File: config.mk
export PLATFORM = ihp-sg13g2
export DESIGN_NAME = sg_monitor
export DESIGN_NICKNAME = d
export VERILOG_FILES = /design/src/rtl/sg_mon_pkg.sv /design/src/rtl/sg_mon_lookup.sv /design/src/rtl/sg_monitor.sv
export SDC_FILE = /design/constraint.sdc
export NUM_CORES = 1
export LEC_CHECK = 0
export ABC_AREA = 1
export BUFFER_PORTS_ARGS = -buffer_cell sg13g2_buf_2
export CORE_AREA = 20 20 83 86
export CTS_CLUSTER_SIZE = 8
export DETAILED_ROUTE_END_ITERATION = 10
export DIE_AREA = 0 0 103 106
export MAX_ROUTING_LAYER = Metal4
export PLACE_DENSITY = 0.62
export REMOVE_ABC_BUFFERS = 1
export SYNTH_ARGS = -nofsm -noshare
export SYNTH_HDL_FRONTEND = slang
export SYNTH_SLANG_ARGS = --single-unit
File: constraint.sdc
create_clock -name clk -period 0.8 [get_ports clk]
set_clock_uncertainty 0.05 [all_clocks]
set_input_delay 0.04 -clock clk [delete_from_list [all_inputs] [get_ports clk]]
set_output_delay 0.04 -clock clk [all_outputs]
set_load 0.005 [all_outputs]
File: src/rtl/sg_mon_pkg.sv
`default_nettype none
// ============================================================================
// Module : sg_mon_pkg
// Brief  : Shared types and transition-entry field helpers for sg_monitor.
// Rev    : 1.0
// ============================================================================
package sg_mon_pkg;

    typedef enum logic [1:0] {
        ERR_NONE   = 2'd0,
        ERR_INPUT  = 2'd1,
        ERR_OUTPUT = 2'd2,
        ERR_MULTI  = 2'd3
    } err_code_t;

    localparam int FIELD_W     = 8;
    localparam int ENTRY_MAX_W = 3 * FIELD_W + 2;

    typedef struct packed {
        logic               valid;
        logic [FIELD_W-1:0] from;
        logic [FIELD_W-1:0] sig;
        logic               dir;
        logic [FIELD_W-1:0] to;
    } entry_t;

    function automatic int idx_w(input int n);
        return (n > 1) ? $clog2(n) : 1;
    endfunction

    // Packed entry layout, LSB first: to[sw], dir, sig[iw], from[sw], valid.
    function automatic int entry_w(input int sw, input int iw);
        return 2 * sw + iw + 2;
    endfunction

    function automatic entry_t unpack_entry(input logic [ENTRY_MAX_W-1:0] raw,
                                            input int sw, input int iw);
        entry_t                 e;
        logic [ENTRY_MAX_W-1:0] m_s;
        logic [ENTRY_MAX_W-1:0] m_i;
        logic [ENTRY_MAX_W-1:0] sh_dir;
        logic [ENTRY_MAX_W-1:0] sh_val;
        m_s     = (ENTRY_MAX_W'(1) << sw) - ENTRY_MAX_W'(1);
        m_i     = (ENTRY_MAX_W'(1) << iw) - ENTRY_MAX_W'(1);
        sh_dir  = raw >> sw;
        sh_val  = raw >> (2 * sw + iw + 1);
        e.to    = FIELD_W'(raw & m_s);
        e.dir   = sh_dir[0];
        e.sig   = FIELD_W'((raw >> (sw + 1)) & m_i);
        e.from  = FIELD_W'((raw >> (sw + iw + 1)) & m_s);
        e.valid = sh_val[0];
        return e;
    endfunction

endpackage
`default_nettype wire

File: src/rtl/sg_mon_lookup.sv
`default_nettype none
// ============================================================================
// Module : sg_mon_lookup
// Brief  : Combinational table search (state, signal, direction) -> hit/to/idx.
// Rev    : 1.0
// ============================================================================
module sg_mon_lookup
    import sg_mon_pkg::*;
#(
    parameter int NSIG   = 4,
    parameter int NSTATE = 16,
    parameter int NTRANS = 32,
    parameter logic [NTRANS*entry_w(idx_w(NSTATE), idx_w(NSIG))-1:0] TR_TABLE = '0
) (
    input  logic [idx_w(NSTATE)-1:0] i_state,
    input  logic [idx_w(NSIG)-1:0]   i_sig,
    input  logic                     i_dir,
    output logic                     o_hit,
    output logic [idx_w(NSTATE)-1:0] o_to,
    output logic [idx_w(NTRANS)-1:0] o_idx
);
    localparam int SW = idx_w(NSTATE);
    localparam int IW = idx_w(NSIG);
    localparam int TW = idx_w(NTRANS);
    localparam int EW = entry_w(SW, IW);

    entry_t w_e;

    // Descending scan so the lowest matching index is the last one written.
    always_comb begin
        o_hit = 1'b0;
        o_to  = '0;
        o_idx = '0;
        w_e   = '0;
        for (int t = NTRANS - 1; t >= 0; t--) begin
            w_e = unpack_entry(ENTRY_MAX_W'(TR_TABLE[t*EW +: EW]), SW, IW);
            if (w_e.valid && (w_e.from == FIELD_W'(i_state)) &&
                (w_e.sig == FIELD_W'(i_sig)) && (w_e.dir == i_dir)) begin
                o_hit = 1'b1;
                o_to  = SW'(w_e.to);
                o_idx = TW'(t);
            end
        end
    end

endmodule
`default_nettype wire

File: src/rtl/sg_monitor.sv
`default_nettype none
// ============================================================================
// Module : sg_monitor
// Brief  : Table-driven state-graph conformance monitor with sticky error
//          capture and saturating fire counter. Optional stall watchdog is
//          built when SG_MONITOR_WATCHDOG_EN is defined.
// Rev    : 1.0
// ============================================================================
module sg_monitor
    import sg_mon_pkg::*;
#(
    parameter int              NSIG     = 4,
    parameter int              NSTATE   = 16,
    parameter int              NTRANS   = 32,
    parameter logic [NSIG-1:0] OUT_MASK = '0,
    parameter int              INIT_ST  = 0,
    parameter logic [NSIG-1:0] INIT_VAL = '0,
    parameter logic [NTRANS*entry_w(idx_w(NSTATE), idx_w(NSIG))-1:0] TR_TABLE = '0,
    parameter int              CNT_W    = 16,
    parameter int              TIMEOUT  = 256
) (
    input  logic                     clk,
    input  logic                     reset,
    input  logic [NSIG-1:0]          sig_in,
    input  logic                     clear,
    output logic [idx_w(NSTATE)-1:0] state_o,
    output logic                     fire_o,
    output logic [idx_w(NTRANS)-1:0] fire_idx,
    output logic                     err_o,
    output logic [1:0]               err_code,
    output logic [idx_w(NSIG)-1:0]   err_sig,
    output logic [CNT_W-1:0]         tr_cnt,
    output logic                     stall_o
);
    localparam int SW = idx_w(NSTATE);
    localparam int IW = idx_w(NSIG);
    localparam int TW = idx_w(NTRANS);

    logic [SW-1:0]   r_state;
    logic [NSIG-1:0] r_sig_prev;
    logic            r_fire;
    logic [TW-1:0]   r_fire_idx;
    logic            r_err;
    err_code_t       r_err_code;
    logic [IW-1:0]   r_err_sig;
    logic [CNT_W-1:0] r_cnt;

    logic [NSIG-1:0] w_edge;
    logic            w_single;
    logic            w_multi;
    logic [IW-1:0]   w_low;
    logic [NSIG-1:0] w_sig_sh;
    logic [NSIG-1:0] w_mask_sh;
    logic            w_hit;
    logic [SW-1:0]   w_to;
    logic [TW-1:0]   w_idx;
    logic            w_fire;
    logic            w_viol;
    err_code_t       w_code;

    assign w_edge    = sig_in ^ r_sig_prev;
    // Exactly one bit set: non-zero and clearing the lowest set bit leaves zero.
    assign w_single  = (w_edge != '0) && ((w_edge & (w_edge - NSIG'(1))) == '0);
    assign w_multi   = (w_edge != '0) && !w_single;
    assign w_sig_sh  = sig_in >> w_low;
    assign w_mask_sh = OUT_MASK >> w_low;

    always_comb begin
        w_low = '0;
        for (int i = NSIG - 1; i >= 0; i--) begin
            if (w_edge[i]) w_low = IW'(i);
        end
    end

    sg_mon_lookup #(
        .NSIG     (NSIG),
        .NSTATE   (NSTATE),
        .NTRANS   (NTRANS),
        .TR_TABLE (TR_TABLE)
    ) u_lookup (
        .i_state (r_state),
        .i_sig   (w_low),
        .i_dir   (w_sig_sh[0]),
        .o_hit   (w_hit),
        .o_to    (w_to),
        .o_idx   (w_idx)
    );

    assign w_fire = w_single && w_hit;
    assign w_viol = w_multi || (w_single && !w_hit);
    assign w_code = w_multi ? ERR_MULTI : (w_mask_sh[0] ? ERR_OUTPUT : ERR_INPUT);

    always_ff @(posedge clk) begin
        if (reset) begin
            r_state    <= SW'(INIT_ST);
            r_sig_prev <= INIT_VAL;
            r_fire     <= 1'b0;
            r_fire_idx <= '0;
            r_err      <= 1'b0;
            r_err_code <= ERR_NONE;
            r_err_sig  <= '0;
            r_cnt      <= '0;
        end else begin
            r_sig_prev <= sig_in;
            r_fire     <= w_fire;
            if (w_fire) begin
                r_state    <= w_to;
                r_fire_idx <= w_idx;
            end
            // A violation alongside clear is recorded as the new first error.
            if (w_viol && (!r_err || clear)) begin
                r_err      <= 1'b1;
                r_err_code <= w_code;
                r_err_sig  <= w_low;
            end else if (clear) begin
                r_err      <= 1'b0;
                r_err_code <= ERR_NONE;
                r_err_sig  <= '0;
            end
            if (clear) begin
                r_cnt <= w_fire ? CNT_W'(1) : '0;
            end else if (w_fire && (r_cnt != '1)) begin
                r_cnt <= r_cnt + CNT_W'(1);
            end
        end
    end

`ifdef SG_MONITOR_WATCHDOG_EN
    localparam int WDW = idx_w(TIMEOUT + 1);

    logic [WDW-1:0] r_wd_cnt;
    logic           r_stall;
    logic           w_owes;
    entry_t         w_we;
    logic [NSIG-1:0] w_we_mask;

    // The circuit owes a move when the current state has a live exit on an output signal.
    always_comb begin
        w_owes    = 1'b0;
        w_we      = '0;
        w_we_mask = '0;
        for (int t = 0; t < NTRANS; t++) begin
            w_we      = unpack_entry(ENTRY_MAX_W'(TR_TABLE[t*entry_w(SW, IW) +: entry_w(SW, IW)]), SW, IW);
            w_we_mask = OUT_MASK >> w_we.sig;
            if (w_we.valid && (w_we.from == FIELD_W'(r_state)) && w_we_mask[0]) w_owes = 1'b1;
        end
    end

    always_ff @(posedge clk) begin
        if (reset) begin
            r_wd_cnt <= '0;
            r_stall  <= 1'b0;
        end else begin
            if (w_fire || clear) begin
                r_wd_cnt <= '0;
            end else if (r_wd_cnt != WDW'(TIMEOUT)) begin
                r_wd_cnt <= r_wd_cnt + WDW'(1);
            end
            if (clear) begin
                r_stall <= 1'b0;
            end else if ((r_wd_cnt == WDW'(TIMEOUT)) && w_owes) begin
                r_stall <= 1'b1;
            end
        end
    end

    assign stall_o = r_stall;
`else
    assign stall_o = 1'b0;
`endif

    assign state_o  = r_state;
    assign fire_o   = r_fire;
    assign fire_idx = r_fire_idx;
    assign err_o    = r_err;
    assign err_code = r_err_code;
    assign err_sig  = r_err_sig;
    assign tr_cnt   = r_cnt;

endmodule
`default_nettype wire

==> reports/metrics.csv, run 1 <==
stage;metric;value;unit
setup_path;Crit Reg-Reg Startpoint;r_sig_prev[1];
die;Core Rows;16;
placement;HPWL after DPL;1790;um
layout;Syn-to-layout area delta;32.4;%
cts;CTS H-tree lvls;1;
synthesis;Synth Cell Area;953;um2
die;Ports;39;
layout;# fillers;252;
setup_path;CP Launch Type;register;
cts;CTS tree;done;
global_route;total grt overflow;0;
setup_path;Critical Path RT;780;ps
job;number of max-cap violations;0;
detailed_routing;Post-route DRC;0;
run_status;status;finished, violations left;
setup_path;worst reg2reg path depth;7;
timing;final setup TNS;-413;ps
hold_path;Hold EP;r_sig_prev[2];
die;die span in x;103;um
global_route;GRT Util Overall;3.68;%
setup_path;CP max stage cell;dfrbpq_1;
power;Max VDD drop;4520;uV
synthesis;flops & latches, synth;8;
timing;Final Cycle Share;119;%
placement;DP Cell Count;101;
cts;clk sinks;8;
cts;Clock Tree Root;buf_2;
timing;worst slew pin tran;167;ps
setup_path;cell family with most CP delay;buffers and inverters;
setup_path;CP arrival;930;ps
synthesis;post-synthesis sequential area ratio;41.1;%
layout;Seq. cell area;392;um2
global_route;first-pass GRT wire length;3050;um
detailed_routing;Vias;409;
power;P_leak;160;nW
synthesis;top cells by count, synth;buf_1, dfrbpq_1, a21oi_1, nand2_1;
timing;Hold Vio Cnt, Final;0;
synthesis;post-synth top area share;41.1;%
synthesis;library cells used by synthesis;15;
setup_path;crit-path cells;xnor2_1 > buf_1 > buf_1 > buf_1 > a21oi_1 > nand2_1 > a21oi_2;
setup_path;CP most frequent cell;buf_1;
die;die height;106;um
placement;number of port buffers;11;
global_route;initial antenna violation count;0;
layout;final layout net count;118;
timing;Final WS setup;-151;ps
hold_path;hold_sp;reset;
synthesis;Yosys top cell by area;dfrbpq_1;
synthesis;top_reg_cell synth;dfrbpq_1;
hold_path;worst hold path type;input pin to register;
timing;fin crit period;951;ps
die;Die Footprint;10900;um2
timing;WHS;20.1;ps
timing;max-slew violation count;0;
setup_path;reg-to-reg slack, setup;-150;ps
detailed_routing;Avg WL per Cell;19.0;um
cts;Longest Clk Path Bufs;2;
setup_path;WP buf/inv;3;
detailed_routing;Initial DRC Count;13;
cts;clock-pin slew on the worst setup and hold paths;50;ps
global_route;number of global-route vias before repair;454;
cts;Worst-Skew Late Latency;150;ps
power;Power Density;717;nW/um2
timing;slew margin rel.;93.3;%
global_route;largest net degree at the start of global routing;9;
hold_path;WHS Path Cells;2;
timing;max-fanout violation count;0;
setup_path;critical path type;register to register;
detailed_routing;router iterations before antenna repair;4;
synthesis;Cells after Synth;75;
setup_path;CP max stage delay;180;ps
layout;Final Non-Filler Cells;109;
setup_path;crit path capture type;register;
die;core box area;3770;um2
synthesis;Yosys warning count;1;
detailed_routing;post-route ant nets;0;
layout;fraction of layout cells with a size suffix above 1;22.9;%
detailed_routing;Vias per Instance;3.75;
die;Initial Util;25.2;%
layout;area taken by multi-input logic gates;345;um2
detailed_routing;routed wire length;2070;um
setup_path;CP Max Fanout;4;
die;TAP cells;0;
run_status;failing checks;negative setup slack;
timing;Final setup viols;4;
setup_path;FF-to-FF End;err_sig[0];
layout;antenna cell count;0;
synthesis;syn_area_per_cell;12.7;um2
timing;Max Fclk;1050;MHz
synthesis;Area contributors post-synth;dfrbpq_1, buf_1, a21oi_1;
placement;GPL Wtd Cong;0.668;
synthesis;count leader, synth;buf_1;
timing;RSZ-0062 raised after global routing;true;
cts;CTS buffer count;3;
-- power by group --
group,switching (mW),internal [mW],total (mW)
Sequential,0.00852,0.570,0.578
Combinational,0.0981,0.0736,0.172
Clock,0.0800,0.0740,0.154
Total,0.187,0.717,0.904
-- how the worst max path moves through the flow --
stage / slack [ps] / startpoint / endpoint / depth (start not counted)
6_report: -150 / r_sig_prev[1] / err_sig[0] / 7
5_1_grt: -200 / r_sig_prev[1] / err_sig[0] / 7
4_1_cts: -100 / r_sig_prev[3] / err_sig[0] / 6
3_5_place_dp: -80 / r_sig_prev[3] / err_code[1] / 6
3_3_place_gp: -60 / r_sig_prev[2] / err_code[1] / 7
2_1_floorplan: -5 / r_sig_prev[3] / err_code[1] / 7
-- placed cells by master (no fill, tap or decap) --
cell type,instances
nand3_1,4
tiehi,8
dfrbpq_1,8
tielo,27
nor2b_1,4
nor2_2,3
buf_1,13
xnor2_1,3
nand2_1,4
buf_2,15
xor2_1,3
nand2_2,4
a21oi_2,2
nor2_1,2
inv_1,3
a21oi_1,4
inv_2,1
dlygate4sd3_1,1
-- final cells by class --
| type | count | share of cell area, % |
|---|---|---|
| sequential | 8 | 31.1 |
| multi-input combinational | 33 | 27.3 |
| tie | 35 | 20.1 |
| timing repair buffer | 26 | 17.4 |
| clock buffer | 3 | 2.16 |
| inverter | 4 | 1.87 |
-- logic make-up (layout without fill, tap and decap cells) --
kind of cell	count (synthesis)	count (layout)	synth area share, %
other	2	35	1.52
and+or+nand+nor	21	21	18.7
DFF	8	8	41.1
xor gates and xnor gates	6	6	9.14
buffers and inverters	32	33	23.8
AOI/OAI and AO/OA	6	6	5.71
-- per-layer routing --
metal | share of wire [%] | GRT usage [%] | up-vias | wire length, um
Metal1 | - | - | 242 | -
Metal2 | 51 | 6.53 | 163 | 1060
Metal5 | 0 | - | - | 0
Metal3 | 48 | 4.28 | 4 | 1000
Metal4 | 0.43 | 0 | 0 | 9
-- what timing repair did --
| action | 4_1_cts | 5_1_grt |
|---|---|---|
| setup endpoints to repair | 3 | 4 |
| hold endpoints to repair | 1 | 0 |
| setup buffers | 3 | 1 |
| pin swaps | 3 | 5 |
| hold buffers | 1 | 0 |
| resized for setup | 4 | 3 |
-- registers in the layout, summed over array words and instances (netlist names) --
register and flops:
err_code 2, r_sig_prev 4, err_sig 2
-- per-stage QoR --
stage	cell area, um2	setup WS (ps)	util [%]	total power [mW]
after global placement	1160	-55.7	30.8	0.720
final	1260	-151	33.4	0.904
after CTS	1240	-103	32.9	0.894
after detailed placement	1160	-81.9	30.8	0.725
after floorplan	989	-4.74	-	0.663
after global routing	1260	-201	33.4	0.945
Note: power is estimated with default switching activity, not from simulation.
==> run 2: changes to the inputs <==
--- a/config.mk
+++ b/config.mk
@@ -5,14 +5,15 @@
 export SDC_FILE = /design/constraint.sdc
 export NUM_CORES = 1
 export LEC_CHECK = 0
-export ABC_AREA = 1
+export ABC_AREA = 0
 export BUFFER_PORTS_ARGS = -buffer_cell sg13g2_buf_2
 export CORE_AREA = 20 20 83 86
-export CTS_CLUSTER_SIZE = 8
+export CTS_BUF_LIST = sg13g2_buf_2 sg13g2_buf_4 sg13g2_buf_8
+export CTS_CLUSTER_SIZE = 5
 export DETAILED_ROUTE_END_ITERATION = 10
 export DIE_AREA = 0 0 103 106
 export MAX_ROUTING_LAYER = Metal4
-export PLACE_DENSITY = 0.62
+export PLACE_DENSITY = 0.61
 export REMOVE_ABC_BUFFERS = 1
 export SYNTH_ARGS = -nofsm -noshare
 export SYNTH_HDL_FRONTEND = slang
==> reports/metrics.csv, run 2 <==
stage;metric;value;unit;change
layout;commonest cells after routing, fill and taps aside;tielo, buf_2, buf_1;;
layout;Largest register FFs;4;;unchanged
cts;Longest Clk Path Bufs;2;;unchanged
power;Max VDD drop;4160;uV;-8.0%
layout;final layout net count;114;;-3.4%
timing;WHS;14.2;ps;-5.94 ps
detailed_routing;router iterations before antenna repair;2;;-2
synthesis;flops & latches, synth;8;;unchanged
cts;clock-pin slew on the worst setup and hold paths;50;ps;about the same
global_route;GRT Util Overall;3.95;%;+0.27 points
setup_path;Critical Path RT;790;ps;about the same
setup_path;CP Launch Type;register;;
layout;antenna cell count;0;;unchanged
layout;commonest non-fill, non-tap cell in the layout;tielo;;
die;Core Rows;16;;unchanged
setup_path;crit path capture type;register;;
global_route;first-pass GRT wire length;3070;um;+0.72%
timing;worst slew pin tran;124;ps;-43.3 ps
timing;Final setup viols;4;;unchanged
placement;pre-CTS setup slack;-77.9;ps;+4.01 ps
synthesis;Synth Cell Area;918;um2;-3.6%
synthesis;post-synthesis sequential area ratio;42.7;%;+1.5 points
power;P_leak;158;nW;-1.6%
timing;max-slew violation count;0;;unchanged
power;Switching Fraction;19.0;%;-1.6 points
timing;Max Fclk;1130;MHz;+7.2%
timing;Hold Vio Cnt, Final;0;;unchanged
setup_path;CP Max Fanout;3;;-1
synthesis;Area contributors post-synth;dfrbpq_1, buf_1, nor2b_1;;
job;number of max-cap violations;0;;unchanged
detailed_routing;WL Metal3;1210;um;+20%
synthesis;top_reg_cell synth;dfrbpq_1;;
setup_path;crit-path cells;xor2_1 > buf_1 > nand2b_1 > a21oi_1 > a21o_1 > nor2b_2;;
power;combinational power share;19.4;%;+0.4 points
synthesis;Yosys top cell by area;dfrbpq_1;;
detailed_routing;Initial DRC Count;27;;+14
detailed_routing;Metal4 wire length;17;um;+89%
timing;RSZ-0062 raised after global routing;true;;
power;Power Density;720;nW/um2;+0.46%
run_status;status;finished, violations left;;
layout;fraction of layout cells with a size suffix above 1;19.0;%;-3.9 points
timing;fin crit period;887;ps;-64.2 ps
timing;slew margin rel.;95.1;%;+1.7 points
setup_path;CP max stage delay;180;ps;about the same
cts;CTS H-tree lvls;1;;unchanged
die;Ports;39;;unchanged
placement;DP Cell Count;91;;-9.9%
global_route;total grt overflow;0;;unchanged
synthesis;syn_area_per_cell;13.5;um2;+6.3%
timing;Final Cycle Share;111;%;-8.0 points
setup_path;critical path type;register to register;;
die;TAP cells;0;;unchanged
placement;GPL Wtd Cong;0.701;;+5.0%
cts;CTS buffer count;3;;unchanged
global_route;Metal3 Usage GRT;5.63;%;+1.3 points
detailed_routing;post-route ant nets;0;;unchanged
die;die height;106;um;unchanged
run_status;failing checks;negative setup slack;;
detailed_routing;wire length on Metal2;830;um;-22%
global_route;number of global-route vias before repair;457;;+0.66%
cts;Clock Tree Root;buf_2;;
detailed_routing;Post-route DRC;0;;unchanged
setup_path;CP arrival;880;ps;-50 ps
hold_path;worst hold path type;input pin to register;;
global_route;Metal2 GRT Util;5.56;%;-0.97 points
layout;Syn-to-layout area delta;37.2;%;
global_route;Metal4 GRT Util;0;%;unchanged
synthesis;Cells after Synth;68;;-9.3%
placement;number of port buffers;11;;unchanged
layout;# fillers;269;;+6.7%
power;clock power share;17.3;%;+0.3 points
global_route;largest net degree at the start of global routing;9;;unchanged
layout;Final Non-Filler Cells;105;;-3.7%
power;sequential power share;63.4;%;-0.6 points
layout;largest reg by FF count;r_sig_prev;;
cts;clk sinks;8;;unchanged
synthesis;top cells by count, synth;buf_1, nor2b_1, dfrbpq_1;;
power;Int Power;734;uW;+2.4%
detailed_routing;routed wire length;2050;um;-0.82%
synthesis;library cells used by synthesis;17;;+2
global_route;grt peak-use layer;Metal3;;
setup_path;CP max stage cell;dfrbpq_1;;
timing;max-fanout violation count;0;;unchanged
detailed_routing;Avg WL per Cell;19.6;um;+3.0%
layout;area taken by multi-input logic gates;318;um2;-7.9%
timing;Final WS setup;-87.2;ps;+64.2 ps
placement;HPWL after DPL;1720;um;-3.8%
detailed_routing;Vias;401;;-2.0%
die;core box area;3770;um2;unchanged
power;Net Switching;172;uW;-7.6%
layout;Seq. cell area;392;um2;unchanged
global_route;initial antenna violation count;0;;unchanged
synthesis;post-synth top area share;42.7;%;+1.5 points
die;Initial Util;24.3;%;-0.91 points
die;Die Footprint;10900;um2;unchanged
setup_path;reg-to-reg slack, setup;-90;ps;+60 ps
cts;CTS tree;done;;
cts;Worst-Skew Late Latency;150;ps;about the same
synthesis;count leader, synth;buf_1;;
die;die span in x;103;um;unchanged
detailed_routing;Vias per Instance;3.82;;+1.8%
power;power after layout;907;uW;+0.31%
synthesis;Yosys warning count;1;;unchanged
## run 2: cell types whose count changed in the layout (fill, tap and decap cells not counted), sizes merged, moves of 2 or more
cell,change
a21o,+2
a21oi,-2
a22oi,+2
dlygate4sd3,+3
inv,-4
nand2,-7
nand2b,+3
nand3,-4
nor2,-3
nor2b,+6
## run 2: final cells by class
cell class	instances	area share (%)
clock buffers	3	2.16
flip-flops and latches	8	31.1
tie cells	35	20.2
multi-input cells	30	25.2
repair buffers	29	21.3
## run 2: through the flow
| step | TNS [ps] | utilization (%) | instance area (um2) |
|---|---|---|---|
| after CTS | -235 | 32.5 | 1220 |
| after global placement | -129 | 29.3 | 1100 |
| after global routing | -457 | 33.4 | 1260 |
| after detailed placement | -216 | 29.3 | 1100 |
| after floorplan | -70.9 | - | 954 |
| final | -193 | 33.4 | 1260 |
## run 2: final timing paths
kind	from	to	cells after the start
worst max-delay path	r_sig_prev[2]	err_sig[0]	6
worst min-delay path	reset	err_sig[0]	2
worst max register to register	r_sig_prev[2]	err_sig[0]	6
worst min register to register	err_sig[1]	err_sig[1]	3
## run 2: kinds of logic after synthesis
kind of cell | share of synthesized area, %
AO/OA/AOI/OAI | 10.1
XOR/XNOR | 6.32
buffers and inverters | 22.1
flip-flops | 42.7
other | 1.58
AND/OR/NAND/NOR | 17.2
## run 2: layer usage
layer	vias up	share of wire, %
Metal1	233	-
Metal3	4	59
Metal4	0	0.83
Metal2	164	40
Metal5	-	0
## run 2: power groups by stage
stage	Sequential, mW	Combinational [mW]	Clock (mW)
after floorplan	0.582	0.0824	0
after global placement	0.581	0.136	0
after detailed placement	0.582	0.138	0
after CTS	0.575	0.158	0.169
after global routing	0.576	0.199	0.188
final	0.575	0.176	0.157
## run 2: repair_timing
item,in CTS,in global routing
resized for setup,1,2
hold buffers,4,0
cloned,0,0
pin swaps,3,5
endpoints found under the setup margin,3,4
hold endpoints to repair,4,0
setup buffers,3,4
## run 2: worst max-delay path, delay by kind of cell, from the launching register on
kind                   cells  cell delay [ps]
AO/OA/AOI/OAI              2              160
XOR/XNOR                   1              150
buffers and inverters      1              100
flip-flops                 1              180
AND/OR/NAND/NOR            2              150
==> run 3: changes to the inputs <==
--- a/config.mk
+++ b/config.mk
@@ -13,8 +13,7 @@
 export DETAILED_ROUTE_END_ITERATION = 10
 export DIE_AREA = 0 0 103 106
 export MAX_ROUTING_LAYER = Metal4
-export PLACE_DENSITY = 0.61
-export REMOVE_ABC_BUFFERS = 1
+export PLACE_DENSITY = 0.59
 export SYNTH_ARGS = -nofsm -noshare
 export SYNTH_HDL_FRONTEND = slang
 export SYNTH_SLANG_ARGS = --single-unit
==> constraint.sdc (replaced) <==
create_clock -name clk -period 0.85 [get_ports clk]
set_clock_uncertainty 0.05 [all_clocks]
set_input_delay 0.0425 -clock clk [delete_from_list [all_inputs] [get_ports clk]]
set_output_delay 0.0425 -clock clk [all_outputs]
set_load 0.005 [all_outputs]
==> reports/metrics.csv, run 3 (synthesis gave the netlist of run 2 again) <==
stage;metric;value;unit;change
setup_path;Critical Path RT;840;ps;+50 ps
power;combinational power share;17.8;%;-1.6 points
global_route;total grt overflow;0;;unchanged
die;Initial Util;24.3;%;unchanged
detailed_routing;wire length on Metal2;1120;um;+34%
placement;number of port buffers;11;;unchanged
layout;antenna cell count;0;;unchanged
global_route;GRT Util Overall;3.61;%;-0.34 points
setup_path;FF-to-FF End;err_sig[0];;
setup_path;cell family with most CP delay;simple AND/OR/NAND/NOR gates;;
die;Core Rows;16;;unchanged
die;die span in x;103;um;unchanged
hold_path;hold_sp;reset;;
setup_path;CP max stage delay;180;ps;about the same
setup_path;CP arrival;870;ps;about the same
layout;# fillers;268;;-0.37%
detailed_routing;Post-route DRC;0;;unchanged
layout;fraction of layout cells with a size suffix above 1;18.4;%;-0.68 points
global_route;first-pass GRT wire length;2910;um;-5.2%
detailed_routing;Metal4 wire length;15;um;-12%
layout;Final Instance Area;1200;um2;-4.3%
layout;Seq. cell area;392;um2;unchanged
placement;placed cell areas;1110;um2;+0.66%
timing;Max Fclk;1130;MHz;+0.12%
detailed_routing;Vias;376;;-6.2%
layout;Syn-to-layout area delta;31.2;%;
detailed_routing;router iterations before antenna repair;4;;+2
cts;clk sinks;8;;unchanged
layout;largest reg by FF count;r_sig_prev;;
placement;GPL Wtd Cong;0.630;;-10%
job;number of max-cap violations;0;;unchanged
layout;area taken by multi-input logic gates;308;um2;-2.9%
run_status;status;finished, violations left;;
setup_path;worst reg2reg path depth;5;;-1
setup_path;crit path capture type;register;;
layout;final layout net count;107;;-6.1%
timing;RSZ-0062 raised after global routing;true;;
global_route;number of global-route vias before repair;420;;-8.1%
power;Int Power;682;uW;-7.1%
setup_path;WP buf/inv;0;;-1
cts;Clock Tree Root;buf_2;;
setup_path;CP Max Fanout;4;;+1
cts;CTS tree;done;;
detailed_routing;routed wire length;1910;um;-7.0%
layout;commonest cells after routing, fill and taps aside;tielo, buf_2, nor2b_1;;
timing;Hold Vio Cnt, Final;0;;unchanged
layout;Largest register FFs;4;;unchanged
placement;HPWL after DPL;1630;um;-5.1%
setup_path;CP most frequent cell;a21o_1;;
power;Power Density;696;nW/um2;-3.3%
setup_path;reg-to-reg slack, setup;-40;ps;+50 ps
cts;clock-pin slew on the worst setup and hold paths;50;ps;about the same
timing;max-slew violation count;0;;unchanged
setup_path;crit path to;err_sig[0];;
layout;commonest non-fill, non-tap cell in the layout;tielo;;
power;P_leak;162;nW;+3.0%
die;Die Footprint;10900;um2;unchanged
run_status;failing checks;negative setup slack;;
timing;fin crit period;886;ps;-1.05 ps
global_route;largest net degree at the start of global routing;9;;unchanged
cts;Post-CTS Resized;0;;-1
detailed_routing;post-route ant nets;0;;unchanged
die;TAP cells;0;;unchanged
setup_path;critical path depth;5;;-1
power;sequential power share;64.4;%;+1.0 points
setup_path;crit-path cells;xnor2_1 > and2_2 > a21o_1 > a21o_1 > nor2b_2;;
layout;Post-Route Utilization;31.9;%;-1.4 points
timing;Final Cycle Share;104;%;-6.6 points
setup_path;critical path type;register to register;;
power;clock power share;17.8;%;+0.5 points
timing;max-fanout violation count;0;;unchanged
setup_path;CP max stage cell;dfrbpq_1;;
power;Switching Fraction;18.7;%;-0.35 points
timing;slew margin rel.;94.5;%;-0.57 points
cts;Longest Clk Path Bufs;2;;unchanged
detailed_routing;Initial DRC Count;8;;-70%
power;Net Switching;157;uW;-9.2%
detailed_routing;Vias per Instance;3.84;;+0.46%
timing;final setup TNS;-45.6;ps;+148 ps
hold_path;worst hold path type;input pin to register;;
setup_path;CP Launch Type;register;;
cts;CTS buffer count;3;;unchanged
power;Max VDD drop;2910;uV;-30%
die;core box area;3770;um2;unchanged
global_route;initial antenna violation count;0;;unchanged
detailed_routing;Avg WL per Cell;19.5;um;-0.32%
cts;Worst-Skew Late Latency;150;ps;about the same
placement;DP Cell Count;91;;unchanged
die;Ports;39;;unchanged
detailed_routing;WL Metal3;779;um;-35%
die;die height;106;um;unchanged
cts;CTS H-tree lvls;1;;unchanged
timing;Final WS setup;-36.2;ps;+51.0 ps
setup_path;Crit Reg-Reg Startpoint;r_sig_prev[1];;
layout;Final Non-Filler Cells;98;;-6.7%
timing;worst slew pin tran;138;ps;+14.3 ps
setup_path;CP startpoint;r_sig_prev[1];;
timing;Final setup viols;2;;-2
## run 3: cell count changes in the layout (fill, tap and decap cells not counted), sizes merged
cell | before | now
buf | 28 | 21
## run 3: what timing repair did
action                     4_1_cts  5_1_grt
hold buffers                     2        2
setup buffers                    0        0
hold endpoints to repair         2        2
pin swaps                        1        0
setup endpoints to repair        2        3
## run 3: worst min-delay path by stage
stage	slack, ps	to	cells past startpoint
floorplan	40	err_sig[0]	1
global placement	160	r_sig_prev[2]	2
detailed placement	160	r_sig_prev[3]	2
CTS	0.6	r_sig_prev[1]	2
global route	20	err_sig[0]	2
finish	20	err_sig[0]	2
## run 3: cell type report
class / count / share of cell area (%)
repair buffers: 22 / 18.5
clock buffers: 3 / 2.26
flip-flops and latches: 8 / 32.5
multi-input cells: 30 / 25.6
tie cells: 35 / 21.1
## run 3: power groups by stage
| stage | logic [mW] | registers [mW] | clock network [mW] |
|---|---|---|---|
| after floorplan | 0.103 | 0.547 | 0 |
| after global placement | 0.132 | 0.546 | 0 |
| after detailed placement | 0.133 | 0.547 | 0 |
| after CTS | 0.139 | 0.540 | 0.154 |
| after global routing | 0.172 | 0.541 | 0.175 |
| final | 0.150 | 0.540 | 0.149 |
## run 3: worst reg2reg max path, stage delays in order, from the launching register on
cell	delay, ps
dfrbpq_1	180
xnor2_1	100
and2_2	140
a21o_1	120
a21o_1	100
nor2b_2	90
## run 3: through the flow
step | power (mW) | worst slack [ps] | hold WS, ps
CTS | 0.834 | -40.4 | 0.569
global route | 0.888 | -131 | 17.1
detailed placement | 0.680 | -25.6 | 162
finish | 0.839 | -36.2 | 19.1
floorplan | 0.650 | -7.81 | 42.9
global placement | 0.678 | -11.7 | 160
## run 3: routing by layer
layer	part of all wire [%]	track usage [%]
Metal2	58	6.90
Metal5	0	-
Metal3	41	3.85
Metal4	0.78	0
